This design was run with modified .lib files in place of the original ASAP7 PDK's. Gate delays, capacitances and power were changed (see the excerpt below), so these are not the results of the original ASAP7. The PDK's .lef, .gds and wire RC files are unchanged.

`src/rtl/uart_rx.sv`:
```
// UART receiver: 8N1 framing with 3-sample majority voting at mid-bit,
// ready/acknowledge handshake, frame error and overrun reporting.
module uart_rx #(
    parameter int DIV = 16,
    parameter int OVS = 16
) (
    input  logic       clk,
    input  logic       rst_n,
    input  logic       rx,
    input  logic       rd,
    output logic [7:0] data,
    output logic       rdy,
    output logic       valid,
    output logic       frame_err,
    output logic       overrun,
    output logic       busy
);

    localparam int BIT  = DIV * OVS;
    localparam int HALF = BIT / 2;
    localparam int CW   = $clog2(BIT + 2);

    // Sample points: in START the centre is measured from the detected edge,
    // afterwards from one clock past the previous decision.
    localparam logic [CW-1:0] START_S0  = CW'(HALF - 1);
    localparam logic [CW-1:0] START_S1  = CW'(HALF);
    localparam logic [CW-1:0] START_DEC = CW'(HALF + 1);
    localparam logic [CW-1:0] BIT_S0    = CW'(BIT - 2);
    localparam logic [CW-1:0] BIT_S1    = CW'(BIT - 1);
    localparam logic [CW-1:0] BIT_DEC   = CW'(BIT);

    typedef enum logic [1:0] {
        IDLE,
        START,
        DATA,
        STOP
    } state_t;

    state_t          state_q, state_d;
    logic            sync1_q;
    logic            rx_s_q;
    logic            rx_prev_q;
    logic [CW-1:0]   cnt_q, cnt_d;
    logic [2:0]      bit_idx_q, bit_idx_d;
    logic [1:0]      samp_q, samp_d;
    logic [7:0]      shift_q, shift_d;
    logic [7:0]      data_q, data_d;
    logic            new_byte_q, new_byte_d;
    logic            valid_q, valid_d;
    logic            rdy_q, rdy_d;
    logic            frame_err_q, frame_err_d;
    logic            overrun_q, overrun_d;

    logic [CW-1:0]   s0_pt;
    logic [CW-1:0]   s1_pt;
    logic [CW-1:0]   dec_pt;
    logic            maj;

    always_comb begin
        s0_pt  = BIT_S0;
        s1_pt  = BIT_S1;
        dec_pt = BIT_DEC;
        if (state_q == START) begin
            s0_pt  = START_S0;
            s1_pt  = START_S1;
            dec_pt = START_DEC;
        end
    end

    assign maj = (samp_q[0] & samp_q[1]) | (samp_q[0] & rx_s_q) | (samp_q[1] & rx_s_q);

    always_comb begin
        state_d     = state_q;
        cnt_d       = cnt_q;
        bit_idx_d   = bit_idx_q;
        samp_d      = samp_q;
        shift_d     = shift_q;
        data_d      = data_q;
        new_byte_d  = 1'b0;
        frame_err_d = 1'b0;
        valid_d     = new_byte_q;

        case (state_q)
            IDLE: begin
                cnt_d     = '0;
                bit_idx_d = '0;
                if (rx_prev_q && !rx_s_q) begin
                    state_d = START;
                end
            end
            START, DATA, STOP: begin
                cnt_d = cnt_q + CW'(1);
                if (cnt_q == s0_pt) begin
                    samp_d[0] = rx_s_q;
                end
                if (cnt_q == s1_pt) begin
                    samp_d[1] = rx_s_q;
                end
                if (cnt_q == dec_pt) begin
                    // Decision is one clock past the centre, so restart at 1
                    // to keep the next centre exactly one bit period later.
                    cnt_d = CW'(1);
                    case (state_q)
                        START: begin
                            if (maj) begin
                                state_d = IDLE;
                            end else begin
                                state_d   = DATA;
                                bit_idx_d = '0;
                            end
                        end
                        DATA: begin
                            shift_d[bit_idx_q] = maj;
                            if (bit_idx_q == 3'd7) begin
                                state_d = STOP;
                            end else begin
                                bit_idx_d = bit_idx_q + 3'd1;
                            end
                        end
                        default: begin
                            state_d = IDLE;
                            if (maj) begin
                                data_d     = shift_q;
                                new_byte_d = 1'b1;
                            end else begin
                                frame_err_d = 1'b1;
                            end
                        end
                    endcase
                end
            end
            default: begin
                state_d = IDLE;
            end
        endcase
    end

    // Handshake: a new byte always wins over a same-cycle acknowledge.
    always_comb begin
        rdy_d     = rdy_q;
        overrun_d = 1'b0;
        if (new_byte_q) begin
            rdy_d     = 1'b1;
            overrun_d = rdy_q && !rd;
        end else if (rd) begin
            rdy_d = 1'b0;
        end
    end

    always_ff @(posedge clk or negedge rst_n) begin
        if (!rst_n) begin
            state_q     <= IDLE;
            sync1_q     <= 1'b1;
            rx_s_q      <= 1'b1;
            rx_prev_q   <= 1'b1;
            cnt_q       <= '0;
            bit_idx_q   <= '0;
            samp_q      <= 2'b11;
            shift_q     <= 8'h00;
            data_q      <= 8'h00;
            new_byte_q  <= 1'b0;
            valid_q     <= 1'b0;
            rdy_q       <= 1'b0;
            frame_err_q <= 1'b0;
            overrun_q   <= 1'b0;
        end else begin
            state_q     <= state_d;
            sync1_q     <= rx;
            rx_s_q      <= sync1_q;
            rx_prev_q   <= rx_s_q;
            cnt_q       <= cnt_d;
            bit_idx_q   <= bit_idx_d;
            samp_q      <= samp_d;
            shift_q     <= shift_d;
            data_q      <= data_d;
            new_byte_q  <= new_byte_d;
            valid_q     <= valid_d;
            rdy_q       <= rdy_d;
            frame_err_q <= frame_err_d;
            overrun_q   <= overrun_d;
        end
    end

    assign data      = data_q;
    assign rdy       = rdy_q;
    assign valid     = valid_q;
    assign frame_err = frame_err_q;
    assign overrun   = overrun_q;
    assign busy      = (state_q != IDLE);

endmodule

```
`config.mk`:
```
export PLATFORM = asap7
export DESIGN_NAME = uart_rx
export DESIGN_NICKNAME = d
export VERILOG_FILES = /design/src/rtl/uart_rx.sv
export SDC_FILE = /design/constraint.sdc
export NUM_CORES = 1
export LEC_CHECK = 0
export ABC_AREA = 0
export BC_NLDM_LIB_FILES = /design/modified/asap7sc7p5t_AO_RVT_FF_nldm_211120.lib /design/modified/asap7sc7p5t_INVBUF_RVT_FF_nldm_220122.lib /design/modified/asap7sc7p5t_OA_RVT_FF_nldm_211120.lib /design/modified/asap7sc7p5t_SIMPLE_RVT_FF_nldm_211120.lib /design/modified/asap7sc7p5t_SEQ_RVT_FF_nldm_220123.lib
export BUFFER_PORTS_ARGS = -buffer_cell BUFx2_ASAP7_75t_R
export CAP_MARGIN = 10
export CORE_ASPECT_RATIO = 0.6
export CORE_MARGIN = 1
export CORE_UTILIZATION = 55
export CORNER = BC
export CTS_CLUSTER_SIZE = 8
export DETAILED_ROUTE_END_ITERATION = 12
export GPL_TIMING_DRIVEN = 1
export PLACE_DENSITY_LB_ADDON = 0.1
export SLEW_MARGIN = 10
export SYNTH_ARGS = -nofsm -noshare
export SYNTH_HDL_FRONTEND = slang
export SYNTH_SLANG_ARGS = --single-unit
```
`constraint.sdc`:
```
# times in ps, capacitances in fF
create_clock -name clk -period 780 [get_ports clk]
set_clock_uncertainty 20 [all_clocks]
set_input_delay 39 -clock clk [delete_from_list [all_inputs] [get_ports clk]]
set_output_delay 39 -clock clk [all_outputs]
set_load 10 [all_outputs]
```
`asap7_excerpts/config.mk`:
```
# Excerpt of asap7/config.mk
# The design's config.mk overrides what is set with ?=.
export DONT_USE_CELLS          = *x1p*_ASAP7* *xp*_ASAP7*
export DONT_USE_CELLS          += SDF* ICG*
export MIN_ROUTING_LAYER       ?= M2
export MIN_CLK_ROUTING_LAYER   ?= M4
export MAX_ROUTING_LAYER       ?= M7
```
`asap7_excerpts/tech.lef`:
```
# Excerpt of asap7/lef/asap7_tech_1x_201209.lef
LAYER M2
  TYPE ROUTING ;
  DIRECTION HORIZONTAL ;
  WIDTH 0.018 ;
  PITCH 0.045 0.036 ;
END M2
LAYER M3
  TYPE ROUTING ;
  DIRECTION VERTICAL ;
  PITCH 0.036 ;
  WIDTH 0.018 ;
END M3
LAYER M4
  TYPE ROUTING ;
  DIRECTION HORIZONTAL ;
  PITCH 0.048 ;
  WIDTH 0.024 ;
END M4
LAYER M5
  TYPE ROUTING ;
  DIRECTION VERTICAL ;
  PITCH 0.048 ;
  WIDTH 0.024 ;
END M5
LAYER M6
  TYPE ROUTING ;
  DIRECTION HORIZONTAL ;
  PITCH 0.064 ;
  WIDTH 0.032 ;
END M6
LAYER M7
  TYPE ROUTING ;
  DIRECTION VERTICAL ;
  PITCH 0.064 ;
  WIDTH 0.032 ;
  TYPE ROUTING ;
  DIRECTION VERTICAL ;
END M7
# Excerpt of asap7/lef/asap7sc7p5t_28_R_1x_220121a.lef
SITE asap7sc7p5t
  CLASS CORE ;
  SIZE 0.054 BY 0.270 ;
END asap7sc7p5t
```
`asap7_excerpts/setRC.tcl`:
```
# Excerpt of asap7/setRC.tcl
# Resistance in kohm and capacitance in fF, per um of wire. Final timing uses extracted values instead.
set_layer_rc -layer M2 -resistance 4.62311E-02 -capacitance 1.84542E-01
set_layer_rc -layer M3 -resistance 3.63251E-02 -capacitance 1.53955E-01
set_layer_rc -layer M4 -resistance 2.03083E-02 -capacitance 1.89434E-01
set_layer_rc -layer M5 -resistance 1.93005E-02 -capacitance 1.71593E-01
set_layer_rc -layer M6 -resistance 1.18619E-02 -capacitance 1.76146E-01
set_layer_rc -layer M7 -resistance 1.25311E-02 -capacitance 1.47030E-01
set_wire_rc -signal -resistance 3.23151E-02 -capacitance 1.73323E-01
set_wire_rc -clock -resistance 5.13971E-02 -capacitance 1.44549E-01
```
`asap7_excerpts/modified/cells.lib`:
```
/* Modified .lib (not the original ASAP7 values) */
/* Excerpt of the modified library that the flow read. Cells: for some kinds of gate, the type with
   the most instances after synthesis of the first run. It also covers part of the worst setup path
   after layout of the first run. Delay tables are given for some arcs of that path, cut to the rows
   and columns near its slews and loads. The other tables are samples, cut to their first index
   points. Units and nominal conditions, the same in each file, are given once. Everything else is
   left out. */
/* /design/modified/asap7sc7p5t_AO_RVT_FF_nldm_211120.lib (modified) */
library (asap7sc7p5t_AO_RVT_FF_nldm_211120) {
  delay_model : table_lookup;
  capacitive_load_unit (1,ff);
  leakage_power_unit : "1pW";
  time_unit : "1ps";
  voltage_unit : "1V";
  nom_voltage : 0.77;
  lu_table_template (delay_template_7x7_x1) {
    variable_1 : input_net_transition;
    variable_2 : total_output_net_capacitance;
  }
  cell (AO21x1_ASAP7_75t_R) {
    area : 0.08748;
    pin (Y) {
      direction : output;
      function : "(A1 * A2) + (B)";
      timing () {
        related_pin : "A1";
        timing_sense : positive_unate;
        timing_type : combinational;
        cell_rise (delay_template_7x7_x1) {
          index_1 ("80, 160");
          index_2 ("1.44, 2.88, 5.76");
          values ( \
            "20.0842, 23.9643, 31.155", \
            "23.048, 27.0627, 34.2758" \
          );
        }
      }
    }
    pin (A1) {
      direction : input;
      capacitance : 0.589008;
    }
    pin (A2) {
      direction : input;
      capacitance : 0.602464;
    }
    pin (B) {
      direction : input;
      capacitance : 0.60274;
    }
  }
  cell (AOI21x1_ASAP7_75t_R) {
    area : 0.11664;
    leakage_power () {
      value : 67.8658;
    }
    pin (Y) {
      direction : output;
      function : "(!A1 * !B) + (!A2 * !B)";
    }
    pin (A1) {
      direction : input;
      capacitance : 1.1778;
    }
    pin (A2) {
      direction : input;
      capacitance : 1.03528;
    }
    pin (B) {
      direction : input;
      capacitance : 1.17954;
    }
  }
}
/* /design/modified/asap7sc7p5t_INVBUF_RVT_FF_nldm_220122.lib (modified) */
library (asap7sc7p5t_INVBUF_RVT_FF_nldm_211120) {
  lu_table_template (delay_template_7x7_x1) {
    variable_1 : input_net_transition;
    variable_2 : total_output_net_capacitance;
  }
  power_lut_template (power_template_7x7_x1) {
    variable_1 : input_transition_time;
    variable_2 : total_output_net_capacitance;
  }
  cell (BUFx2_ASAP7_75t_R) {
    area : 0.0729;
    leakage_power () {
      value : 120.9;
    }
    pin (Y) {
      direction : output;
      function : "A";
      timing () {
        related_pin : "A";
        timing_sense : positive_unate;
        timing_type : combinational;
        cell_rise (delay_template_7x7_x1) {
          index_1 ("5, 10");
          index_2 ("1.44, 2.88");
          values ( \
            "13.8596, 16.3575", \
            "15.525, 18.0165" \
          );
        }
      }
    }
    pin (A) {
      direction : input;
      capacitance : 0.68091;
    }
  }
  cell (INVx1_ASAP7_75t_R) {
    area : 0.04374;
    leakage_power () {
      value : 22.5052;
    }
    pin (Y) {
      direction : output;
      function : "!A";
      timing () {
        related_pin : "A";
        timing_sense : negative_unate;
        timing_type : combinational;
        cell_rise (delay_template_7x7_x1) {
          index_1 ("40, 80, 160");
          index_2 ("2.88, 5.76, 11.52");
          values ( \
            "30.4458, 43.4642, 65.1506", \
            "40.9826, 58.5087, 84.7648", \
            "55.4634, 79.3774, 114.447" \
          );
        }
      }
      internal_power () {
        related_pin : "A";
        rise_power (power_template_7x7_x1) {
          index_1 ("5, 10, 20");
          index_2 ("0.72, 1.44, 2.88");
          values ( \
            "0.195142, 0.200979, 0.205768", \
            "0.187889, 0.191401, 0.194956", \
            "0.190422, 0.191795, 0.19294" \
          );
        }
      }
    }
    pin (A) {
      direction : input;
      capacitance : 0.581159;
    }
  }
}
/* /design/modified/asap7sc7p5t_OA_RVT_FF_nldm_211120.lib (modified) */
library (asap7sc7p5t_OA_RVT_FF_nldm_211120) {
  lu_table_template (delay_template_7x7_x1) {
    variable_1 : input_net_transition;
    variable_2 : total_output_net_capacitance;
  }
  cell (OA21x2_ASAP7_75t_R) {
    area : 0.10206;
    leakage_power () {
      value : 81.6912;
    }
    pin (Y) {
      direction : output;
      function : "(A1 * B) + (A2 * B)";
      timing () {
        related_pin : "A2";
        timing_sense : positive_unate;
        timing_type : combinational;
        cell_fall (delay_template_7x7_x1) {
          index_1 ("40, 80");
          index_2 ("1.44, 2.88");
          values ( \
            "34.8109, 38.2248", \
            "43.8841, 47.4674" \
          );
        }
      }
    }
    pin (A1) {
      direction : input;
      capacitance : 0.507053;
    }
    pin (A2) {
      direction : input;
      capacitance : 0.531762;
    }
    pin (B) {
      direction : input;
      capacitance : 0.521783;
    }
  }
}
/* /design/modified/asap7sc7p5t_SIMPLE_RVT_FF_nldm_211120.lib (modified) */
library (asap7sc7p5t_SIMPLE_RVT_FF_nldm_250407) {
  lu_table_template (delay_template_7x7) {
    variable_1 : input_net_transition;
    variable_2 : total_output_net_capacitance;
  }
  power_lut_template (power_template_7x7) {
    variable_1 : input_transition_time;
    variable_2 : total_output_net_capacitance;
  }
  cell (AND3x1_ASAP7_75t_R) {
    area : 0.08748;
    cell_leakage_power : 87.0511;
    leakage_power () {
      value : 87.0511;
    }
    pin (Y) {
      direction : output;
      function : "(A * B * C)";
      timing () {
        related_pin : "A";
        timing_sense : positive_unate;
        timing_type : combinational;
        cell_rise (delay_template_7x7) {
          index_1 ("5, 10, 20");
          index_2 ("0.72, 1.44, 2.88");
          values ( \
            "19.4016, 22.5549, 27.9393", \
            "20.9484, 24.0841, 29.4601", \
            "24.0144, 27.1666, 32.5595" \
          );
        }
      }
    }
    pin (A) {
      direction : input;
      capacitance : 0.705588;
    }
    pin (B) {
      direction : input;
      capacitance : 0.661443;
    }
    pin (C) {
      direction : input;
      capacitance : 0.69705;
    }
  }
  cell (MAJx2_ASAP7_75t_R) {
    area : 0.13122;
    cell_leakage_power : 146.945;
    leakage_power () {
      value : 146.945;
    }
    pin (Y) {
      direction : output;
      function : "(A * B) + (A * C) + (B * C)";
      timing () {
        related_pin : "A";
        timing_sense : positive_unate;
        timing_type : combinational;
        cell_rise (delay_template_7x7) {
          index_1 ("5, 10");
          index_2 ("1.44, 2.88, 5.76");
          values ( \
            "26.9607, 31.1319, 38.2676", \
            "29.3039, 33.4687, 40.587" \
          );
        }
      }
    }
    pin (A) {
      direction : input;
      capacitance : 0.726098;
    }
    pin (B) {
      direction : input;
      capacitance : 1.37577;
    }
    pin (C) {
      direction : input;
      capacitance : 1.18477;
    }
  }
  cell (NAND2x1_ASAP7_75t_R) {
    area : 0.08748;
    cell_leakage_power : 70.8321;
    leakage_power () {
      value : 70.8321;
    }
    pin (Y) {
      direction : output;
      function : "(!A) + (!B)";
      timing () {
        related_pin : "A";
        timing_sense : negative_unate;
        timing_type : combinational;
        cell_rise (delay_template_7x7) {
          index_1 ("5, 10");
          index_2 ("0.72, 1.44, 2.88");
          values ( \
            "11.3222, 14.2455, 19.928", \
            "13.7152, 16.656, 22.3771" \
          );
        }
      }
    }
    pin (A) {
      direction : input;
      capacitance : 1.10056;
    }
    pin (B) {
      direction : input;
      capacitance : 1.10216;
    }
  }
  cell (NOR2x1_ASAP7_75t_R) {
    area : 0.08748;
    cell_leakage_power : 31.6523;
    leakage_power () {
      value : 31.6523;
    }
    pin (Y) {
      direction : output;
      function : "(!A * !B)";
    }
    pin (A) {
      direction : input;
      capacitance : 1.30733;
    }
    pin (B) {
      direction : input;
      capacitance : 1.32503;
    }
  }
  cell (NOR2x2_ASAP7_75t_R) {
    area : 0.1458;
    pin (Y) {
      direction : output;
      function : "(!A * !B)";
      timing () {
        related_pin : "A";
        timing_sense : negative_unate;
        timing_type : combinational;
        cell_fall (delay_template_7x7) {
          index_1 ("40, 80, 160");
          index_2 ("5.76, 11.52");
          values ( \
            "32.5225, 44.686", \
            "42.399, 58.35", \
            "55.5612, 76.6663" \
          );
        }
      }
    }
    pin (A) {
      direction : input;
      capacitance : 2.52997;
    }
    pin (B) {
      direction : input;
      capacitance : 2.6719;
    }
  }
  cell (OR3x1_ASAP7_75t_R) {
    area : 0.08748;
    cell_leakage_power : 64.798;
    leakage_power () {
      value : 64.798;
    }
    pin (Y) {
      direction : output;
      function : "(A) + (B) + (C)";
      timing () {
        related_pin : "A";
        timing_sense : positive_unate;
        timing_type : combinational;
        cell_rise (delay_template_7x7) {
          index_1 ("5, 10, 20");
          index_2 ("0.72, 1.44, 2.88");
          values ( \
            "9.3864, 11.3421, 15.0079", \
            "10.7087, 12.6669, 16.3396", \
            "12.5148, 14.5012, 18.2242" \
          );
        }
      }
      internal_power () {
        related_pin : "C";
        rise_power (power_template_7x7) {
          index_1 ("5, 10");
          index_2 ("0.72, 1.44, 2.88");
          values ( \
            "0.468092, 0.48341, 0.495983", \
            "0.456439, 0.46862, 0.483047" \
          );
        }
      }
    }
    pin (A) {
      direction : input;
      capacitance : 0.666769;
    }
    pin (B) {
      direction : input;
      capacitance : 0.625451;
    }
    pin (C) {
      direction : input;
      capacitance : 0.659193;
    }
  }
  cell (TIEHIx1_ASAP7_75t_R) {
    area : 0.04374;
    cell_leakage_power : 0.778361;
    leakage_power () {
      value : 0.778361;
    }
    pin (H) {
      direction : output;
      function : "1";
    }
  }
  cell (XNOR2x2_ASAP7_75t_R) {
    area : 0.16038;
    cell_leakage_power : 109.599;
    leakage_power () {
      value : 109.599;
    }
    pin (Y) {
      direction : output;
      function : "(A * B) + (!A * !B)";
      timing () {
        related_pin : "A";
        timing_sense : non_unate;
        timing_type : combinational;
        cell_rise (delay_template_7x7) {
          index_1 ("5, 10");
          index_2 ("1.44, 2.88, 5.76");
          values ( \
            "18.0397, 20.0123, 23.5539", \
            "19.0449, 21.0222, 24.5603" \
          );
        }
      }
    }
    pin (A) {
      direction : input;
      capacitance : 0.930726;
    }
    pin (B) {
      direction : input;
      capacitance : 0.872332;
    }
  }
}
/* /design/modified/asap7sc7p5t_SEQ_RVT_FF_nldm_220123.lib (modified) */
library (asap7sc7p5t_SEQ_RVT_FF_nldm_220123) {
  lu_table_template (delay_template_7x7) {
    variable_1 : input_net_transition;
    variable_2 : total_output_net_capacitance;
  }
  power_lut_template (passive_power_template_7x1) {
    variable_1 : input_transition_time;
  }
  cell (DFFASRHQNx1_ASAP7_75t_R) {
    area : 0.37908;
    leakage_power () {
      value : 143.003;
    }
    pin (QN) {
      direction : output;
      function : "IQN";
      timing () {
        related_pin : "CLK";
        timing_sense : non_unate;
        timing_type : rising_edge;
        cell_fall (delay_template_7x7) {
          index_1 ("20, 40");
          index_2 ("2.88, 5.76, 11.52");
          values ( \
            "72.0497, 85.6293, 107.53", \
            "77.8837, 91.4743, 113.389" \
          );
        }
      }
    }
    pin (CLK) {
      direction : input;
      capacitance : 0.407553;
      internal_power () {
        when : "(!D * !RESETN * !SETN * !QN)";
        rise_power (passive_power_template_7x1) {
          index_1 ("5, 10");
          values ( \
            "0.391365, 0.385702" \
          );
        }
      }
    }
    pin (D) {
      direction : input;
      capacitance : 0.504977;
    }
    pin (RESETN) {
      direction : input;
      capacitance : 0.650356;
    }
    pin (SETN) {
      direction : input;
      capacitance : 0.943213;
    }
    ff (IQN,IQNN) {
      clear : "!SETN";
      clocked_on : "CLK";
      next_state : "!D";
      preset : "!RESETN";
    }
  }
}
```
Results with the modified .lib:
# The excerpt's cells in the synthesized netlist of the first run
# synth_cells_by_type
cell_type,count,total_area_um2
DFFASRHQNx1,40,15.163
INVx1,31,1.356
OR3x1,23,2.012
OA21x2,13,1.327
AOI21x1,10,1.166
NAND2x1,9,0.787
AND3x1,8,0.700
BUFx2,6,0.437
AO21x1,5,0.437
MAJx2,2,0.262
NOR2x1,2,0.175
XNOR2x2,1,0.160
NOR2x2,1,0.146
TIEHIx1,1,0.044
other types (21),53,6.196
all cells,205,30.370

# Slew, load and delay along the final worst setup path of the first run
# Loads are pin plus wire capacitance. Wire resistance can move a delay away from a plain table lookup.
# layout_launch
path_type,reg-to-reg
launch_clock_arrival_ps,41.1
# layout_path_arcs
cell_type,arc,edge_in_out,input_wire_delay_ps,in_slew_ps,fanout,load_fF,arc_delay_ps,t_out_ps
DFFASRHQNx1,CLK->QN,rise->fall,0.0,24.6,13,10.72,105.0,146.1
INVx1,A->Y,fall->rise,1.6,95.3,9,6.94,67.9,215.6
AO21x1,A1->Y,rise->rise,0.7,89.2,2,1.57,20.7,237.0
AO221x1,B1->Y,rise->rise,0.1,13.3,28,23.93,73.9,310.9
NOR2x2,A->Y,rise->fall,3.3,141.0,8,7.88,59.5,373.7
OA21x2,A2->Y,fall->fall,0.6,74.2,1,0.73,40.8,415.1
# layout_capture
t_arrival_ps,415.2
required_time_ps,799.0
path_slack_ps,383.8

Results with the modified .lib:
==> results of run 1 <==
[layer usage]
metal	up-vias	wire (um)	GRT usage
M2	1151	228	0.199
M1	785	-	-
M6	0	0	0
M5	0	8	0.0145
M3	116	225	0.124
M4	13	53	0.0238
M7	-	0	0
[layout by cell type (no fill, tap or decap), drive strengths merged, types with 2 or more instances in the layout]
cell / instances
OA21: 13
AND2: 6
MAJ: 2
AND4: 5
TIEHI: 40
AND3: 8
OR4: 10
NOR2: 3
AOI21: 10
NAND2: 10
NAND3: 2
AO21: 5
OR2: 3
OAI22: 2
BUF: 30
INV: 34
DFFASRHQN: 40
OA211: 2
OAI21: 7
OR3: 23
OR5: 2
[synth_stat cells (2+ instances only)]
master,n
DFFASRHQNx1,40
INVx1,31
OR3x1,23
OA21x2,13
AOI21x1,10
OR4x1,10
NAND2x1,9
AND3x1,8
OAI21x1,7
AND2x2,6
BUFx2,6
AND4x1,5
AO21x1,5
OR2x2,3
BUFx3,2
BUFx6f,2
MAJx2,2
NAND3x1,2
NOR2x1,2
OA211x2,2
OAI22x1,2
OR5x1,2
[where the power goes]
group	internal (uW)	leakage, uW	switching [uW]	total [uW]
Clock	11.1	0.000370	22.5	33.6
Combinational	51.8	0.0103	55.0	107
Sequential	82.7	0.00311	27.5	110
Total	146	0.0138	105	251
[worst paths after layout]
path,cells after the start,slack (ps),startpoint,end
worst max-delay path,5,384,state_q[0]$_DFFE_PN0P_,data[6]$_DFFE_PN0P_
worst min-delay path,4,2,rd,rdy$_DFFE_PN0P_
worst max register to register,5,384,state_q[0]$_DFFE_PN0P_,data[6]$_DFFE_PN0P_
worst min register to register,1,25,sync1_q$_DFF_PN1_,rx_s_q$_DFF_PN1_
max in group asynchronous,5,667,rst_n,shift_q[2]$_DFFE_PN0P_
min in group asynchronous,4,8,rst_n,shift_q[0]$_DFFE_PN0P_
[stage by stage]
step	instance area [um^2]	hold slack (ps)	setup WS [ps]
floorplan	32.1	-17.4	506
global placement	33.6	16.9	394
detailed placement	33.6	17.1	390
CTS	34.7	0.975	386
global route	34.7	0.352	367
finish	34.7	1.77	384
[layout make-up]
cell class | count | area (um^2)
Fill cell | 287 | 19.5
Sequential cell | 40 | 15.2
Timing Repair Buffer | 25 | 1.82
Tap cell | 42 | 1.22
Multi-Input combinational cell | 122 | 12.8
Clock inverter | 2 | 0.146
Inverter | 32 | 1.41
Clock buffer | 5 | 0.365
Tie cell | 40 | 1.75
[cell families (layout without fill, tap and decap cells)]
kind of cell             count (synthesis)  count (layout)
adder cells (fa/ha/maj)                  2               2
XOR/XNOR                                 2               2
buffers and inverters                   42              64
flip-flops                              40              40
AO/OA/AOI/OAI                           45              45
AND/OR/NAND/NOR                         73              73
other                                    1              40
[flip-flops by register name, indices dropped and copies added, names as in the netlist]
name and cells:
new_byte_q 1, bit_idx_q 3, data 8, frame_err 1, rdy 1, rx_s_q 1
shift_q 8, state_q 2, rx_prev_q 1, cnt_q 9, valid 1, overrun 1
samp_q 2, sync1_q 1
[critical path: stages, from the launching register on]
cell and delay [ps]:
DFFASRHQNx1 105, INVx1 68, AO21x1 21, AO221x1 74, NOR2x2 59, OA21x2 41
==> impl_metrics.yaml, run 1 <==
synth:
  synth_ff_type: "DFFASRHQNx1"
  synth_top_area_share: 0.499
  synth-seq-area-share: 0.499
  synthAdderAreaFrac: 0.00864
  yosys.area_share.simple: 0.229
  synth_comb_area_leader: "simple AND/OR/NAND/NOR gates"
  synth-async-reset-ratio: 1.00
  ys.warnings.count: 1
  synth_top_area_cell: "DFFASRHQNx1"
  netlist_area_um2: 30.4
  synthCells: 205
  synth_cell_types: 35
  synth_compound_area_frac: 0.175
  synth_seq_cells: 40
  synth_xor_area_frac: 0.0106
  avgSynthCellArea_um2: 0.148
  synth_area_leaders: "DFFASRHQNx1 50%, OR3x1 6.6%, INVx1 4.5%"
worst_setup_path:
  worstSetupPathType: "reg -> reg"
  worst_setup_path_end_kind: "flop"
  required_ps: 799
  start_kind: "flop"
  worstPathArrival_ps: 415
  cp_max_fo: 28
floorplan:
  die_area_um2: 89.9
  core_area_um2: 54.2
  start_util: 0.560
  ios: 17
  rows: 21
  dieWidth_um: 11.6
  die_h_um: 7.76
drt:
  drtIter0Drc: 25
  wl_per_cell_um: 1.68
  wirelength_um: 516
  vias: 2065
  vias_per_cell: 6.70
  drtAntennaViolNets: 0
  drc: 0
  first_pass_iters: 3
sta:
  period_share: 0.508
  grt_setup_unrepaired: "false"
  hold_violations: 0
  fmax_mhz: 2520
  slew_viol_final: 0
  period_needed_ps: 396
  worstMarginPinSlew_ps: 142
  setup_viol: 0
  setup_tns_ps: 0
  relSlewSlack: 0.557
cts:
  cts_hold_buf: 9
  cts_max_level: 2
  cts-root-buf: "BUFx2"
  postCtsSetupBuffers: 0
  postCtsResizedCells: 0
  cts_tree: "done"
  clk_latency_ps: 42
  clockBufferDepth: 2
  clk_pin_slew_ps: 26
  cts_buffers: 5
  cts.sinks: 40
power_and_ir_drop:
  irDropWorstVdd_mv: 2.79
  leakagePower_uw: 0.0138
  p_per_area_nw_per_um2: 7220
  total_power_uw: 251
global_route:
  grt_pass1_vias: 1793
  grt_pass1_wl_um: 844
  grt_overflow: 0
  gr-usage-all-layers: 0.0731
  grt_max_degree: 29
min_path:
  worstHoldPathType: "in -> reg"
flow_run:
  maxCapViolCount: 0
layout:
  syn_to_final_growth_pct: 14.4
  utilization: 0.641
  drive_gt1_frac: 0.248
  layout.cells.non_filler: 308
  nets: 270
  diodes: 0
placed_design:
  portBuffers: 16
  gp_congestion: 0.502
  hpwl_um: 365
  dpl.cell_count: 292
status:
  status: "complete, no violations"
Power figures use the tool's default switching activity.
==> run 2: changes to the inputs <==
--- a/config.mk
+++ b/config.mk
@@ -5,7 +5,7 @@
 export SDC_FILE = /design/constraint.sdc
 export NUM_CORES = 1
 export LEC_CHECK = 0
-export ABC_AREA = 0
+export ABC_AREA = 1
 export BC_NLDM_LIB_FILES = /design/modified/asap7sc7p5t_AO_RVT_FF_nldm_211120.lib /design/modified/asap7sc7p5t_INVBUF_RVT_FF_nldm_220122.lib /design/modified/asap7sc7p5t_OA_RVT_FF_nldm_211120.lib /design/modified/asap7sc7p5t_SIMPLE_RVT_FF_nldm_211120.lib /design/modified/asap7sc7p5t_SEQ_RVT_FF_nldm_220123.lib
 export BUFFER_PORTS_ARGS = -buffer_cell BUFx2_ASAP7_75t_R
 export CAP_MARGIN = 10
==> constraint.sdc (replaced) <==
# times in ps, capacitances in fF
create_clock -name clk -period 340 [get_ports clk]
set_clock_uncertainty 20 [all_clocks]
set_input_delay 17 -clock clk [delete_from_list [all_inputs] [get_ports clk]]
set_output_delay 17 -clock clk [all_outputs]
set_load 10 [all_outputs]
Results with the modified .lib:
==> run 2 against run 1 <==
  * Via count increased by 9.2%
  * Die area increased by 11%
  * Worst setup slack got worse by 340 ps
  * Sequential power increased by 110%
  * Register-to-register slack got worse by 340 ps
  * Final cell count increased by 12%
  * Synthesized cell count increased by 12%
  * Clock-buffer cell count increased by 1
  * Sequential share of layout area decreased by 5.4 points
  * Routed wire length increased by 11%
==> impl_metrics.yaml, run 2 <==
synth:
  synth_ff_type: "DFFASRHQNx1"
  netlist_area_um2: 34.7
  synth_area_leaders: "DFFASRHQNx1 44%, AO31x2 11%, OAI21x1 7.7%"
  synth_cell_types: 29
  synth-seq-area-share: 0.438
  synth.top_cells.by_count: "40 x DFFASRHQNx1, 40 x INVx1, 23 x OAI21x1, 19 x AOI21x1, 16 x AO31x2"
  synth_top_area_share: 0.438
  ys.warnings.count: 1
  synth_top_area_cell: "DFFASRHQNx1"
  synth_seq_cells: 40
  synthCells: 230
  synth-async-reset-ratio: 1.00
  avgSynthCellArea_um2: 0.151
layout:
  top_register: "cnt_q"
  diodes: 0
  layout_common_cells: "40 x INVx1, 40 x DFFASRHQNx1, 40 x TIEHIx1"
  syn_to_final_growth_pct: 14.4
  nets: 304
  largest_register_ff_count: 9
  drive_gt1_frac: 0.272
  layout.cells.non_filler: 345
floorplan:
  die_area_um2: 99.8
  core_area_um2: 60.6
  rows: 22
  dieWidth_um: 12.2
  die_h_um: 8.15
  ios: 17
  start_util: 0.572
worst_setup_path:
  worstSetupPathType: "reg -> reg"
  worstPathArrival_ps: 293
  required_ps: 342
  worst_setup_path_end_kind: "flop"
  start_kind: "flop"
  cp_cell_sequence: "INVx2 > AOI21x1 > AOI21x1 > AOI211x1 > BUFx3 > AO31x2 > OAI21x1"
  slowest_delay_ps: 93
  cp_max_fo: 16
  slowest_stage: "DFFASRHQNx1"
  crit_path_frequent_cell: "AOI21x1"
flow_run:
  maxCapViolCount: 0
sta:
  hold_violations: 0
  grt_setup_unrepaired: "false"
  setup_tns_ps: 0
  worstMarginPinSlew_ps: 131
  period_needed_ps: 291
  fmax_mhz: 3430
  setup_viol: 0
  holdWs_ps: 5.74
  period_share: 0.857
  slew_viol_final: 0
  relSlewSlack: 0.591
global_route:
  gr-usage-all-layers: 0.0759
  grt_pass1_wl_um: 971
  grt_max_degree: 41
  grt_overflow: 0
  grt_pass1_vias: 2034
drt:
  wl_m2_um: 257
  wirelength_um: 573
  drtAntennaViolNets: 0
  wl_per_cell_um: 1.66
  dr_wl_m3_um: 255
  wl_m4_um: 53
  drc: 0
  drtIter0Drc: 22
  vias_per_cell: 6.54
  vias: 2256
  first_pass_iters: 3
cts:
  cts_tree: "done"
  postCtsResizedCells: 0
  clk_latency_ps: 43
  cts-root-buf: "BUFx2"
  cts.sinks: 40
  cts_max_level: 2
  clk_pin_slew_ps: 26
  postCtsSetupBuffers: 0
  clockBufferDepth: 2
  cts_buffers: 5
power_and_ir_drop:
  irDropWorstVdd_mv: 7.17
  leakagePower_uw: 0.0156
  p_per_area_nw_per_um2: 16300
placed_design:
  portBuffers: 16
  hpwl_um: 423
  gp_congestion: 0.514
  dpl.cell_count: 323
status:
  status: "complete, no violations"
min_path:
  worstHoldPathType: "in -> async"
## run 2: cell count changes after synthesis, moves of 7 or more
cell	change
AOI21x1	+9
INVx1	+9
AO31x2	+16
OR3x1	-13
OA21x2	-11
OR4x1	-7
OAI21x1	+16
OR5x1	+9
## run 2: area by class of cell
type | instances | area, um^2
fillers | 327 | 21.0
multi-input cells | 133 | 16.1
flip-flops and latches | 40 | 15.2
repair buffers | 33 | 2.45
inverters | 47 | 2.26
tie cells | 40 | 1.75
well taps | 44 | 1.28
clock buffers | 6 | 0.452
clock inverters | 2 | 0.160
## run 2: kinds of logic after synthesis
group / count (synthesis) / synth area share
xor gates and xnor gates: 2 / 0.00926
and+or+nand+nor: 60 / 0.168
buffers and inverters: 56 / 0.0955
AOI/OAI and AO/OA: 71 / 0.289
other: 1 / 0.00126
DFF: 40 / 0.438
## run 2: critical path: cells and delay by family, from the launching register on
| family | cells | cell delay, ps |
|---|---|---|
| DFF | 1 | 93 |
| AOI/OAI and AO/OA | 5 | 86 |
| buffers and inverters | 2 | 68 |
## run 2: report_power, final
part | leakage (uW) | switching, uW | internal (uW)
clock network | 0.000472 | 53.8 | 31.7
logic | 0.0120 | 201 | 133
registers | 0.00315 | 44.9 | 181
## run 2: path summary, 6_finish.rpt
check                                       start                      to  slack (ps)  depth (start not counted)
min                                         rst_n      cnt_q[7]$_DFF_PN0_           6                          5
min reg2reg                     sync1_q$_DFF_PN1_        rx_s_q$_DFF_PN1_          25                          1
min in group clk                               rx       sync1_q$_DFF_PN1_          11                          6
max in group asynchronous                   rst_n     rx_prev_q$_DFF_PN1_         233                          5
max                        state_q[0]$_DFFE_PN0P_  shift_q[1]$_DFFE_PN0P_          49                          7
max reg2reg                state_q[0]$_DFFE_PN0P_  shift_q[1]$_DFFE_PN0P_          49                          7
## run 2: what timing repair did
action / in CTS / in global routing
setup endpoints to repair: 0 / 0
hold buffers: 14 / 0
endpoints found under the hold margin: 43 / 0
## run 2: through the flow
stage | power, uW | setup slack (ps) | utilization | area (um^2)
detailed placement | 560 | 54.0 | 0.627 | 38.0
floorplan | 540 | 80.5 | - | 36.4
global placement | 559 | 56.3 | 0.627 | 38.0
finish | 646 | 48.8 | 0.654 | 39.7
CTS | 646 | 49.5 | 0.654 | 39.7
global route | 671 | 37.5 | 0.654 | 39.7
## run 2: routing by layer
layer / part of all wire / track usage
M4: 0.092 / 0.0252
M7: 0 / 0
M6: 0 / 0
M3: 0.45 / 0.129
M5: 0.014 / 0.0140
M2: 0.45 / 0.207
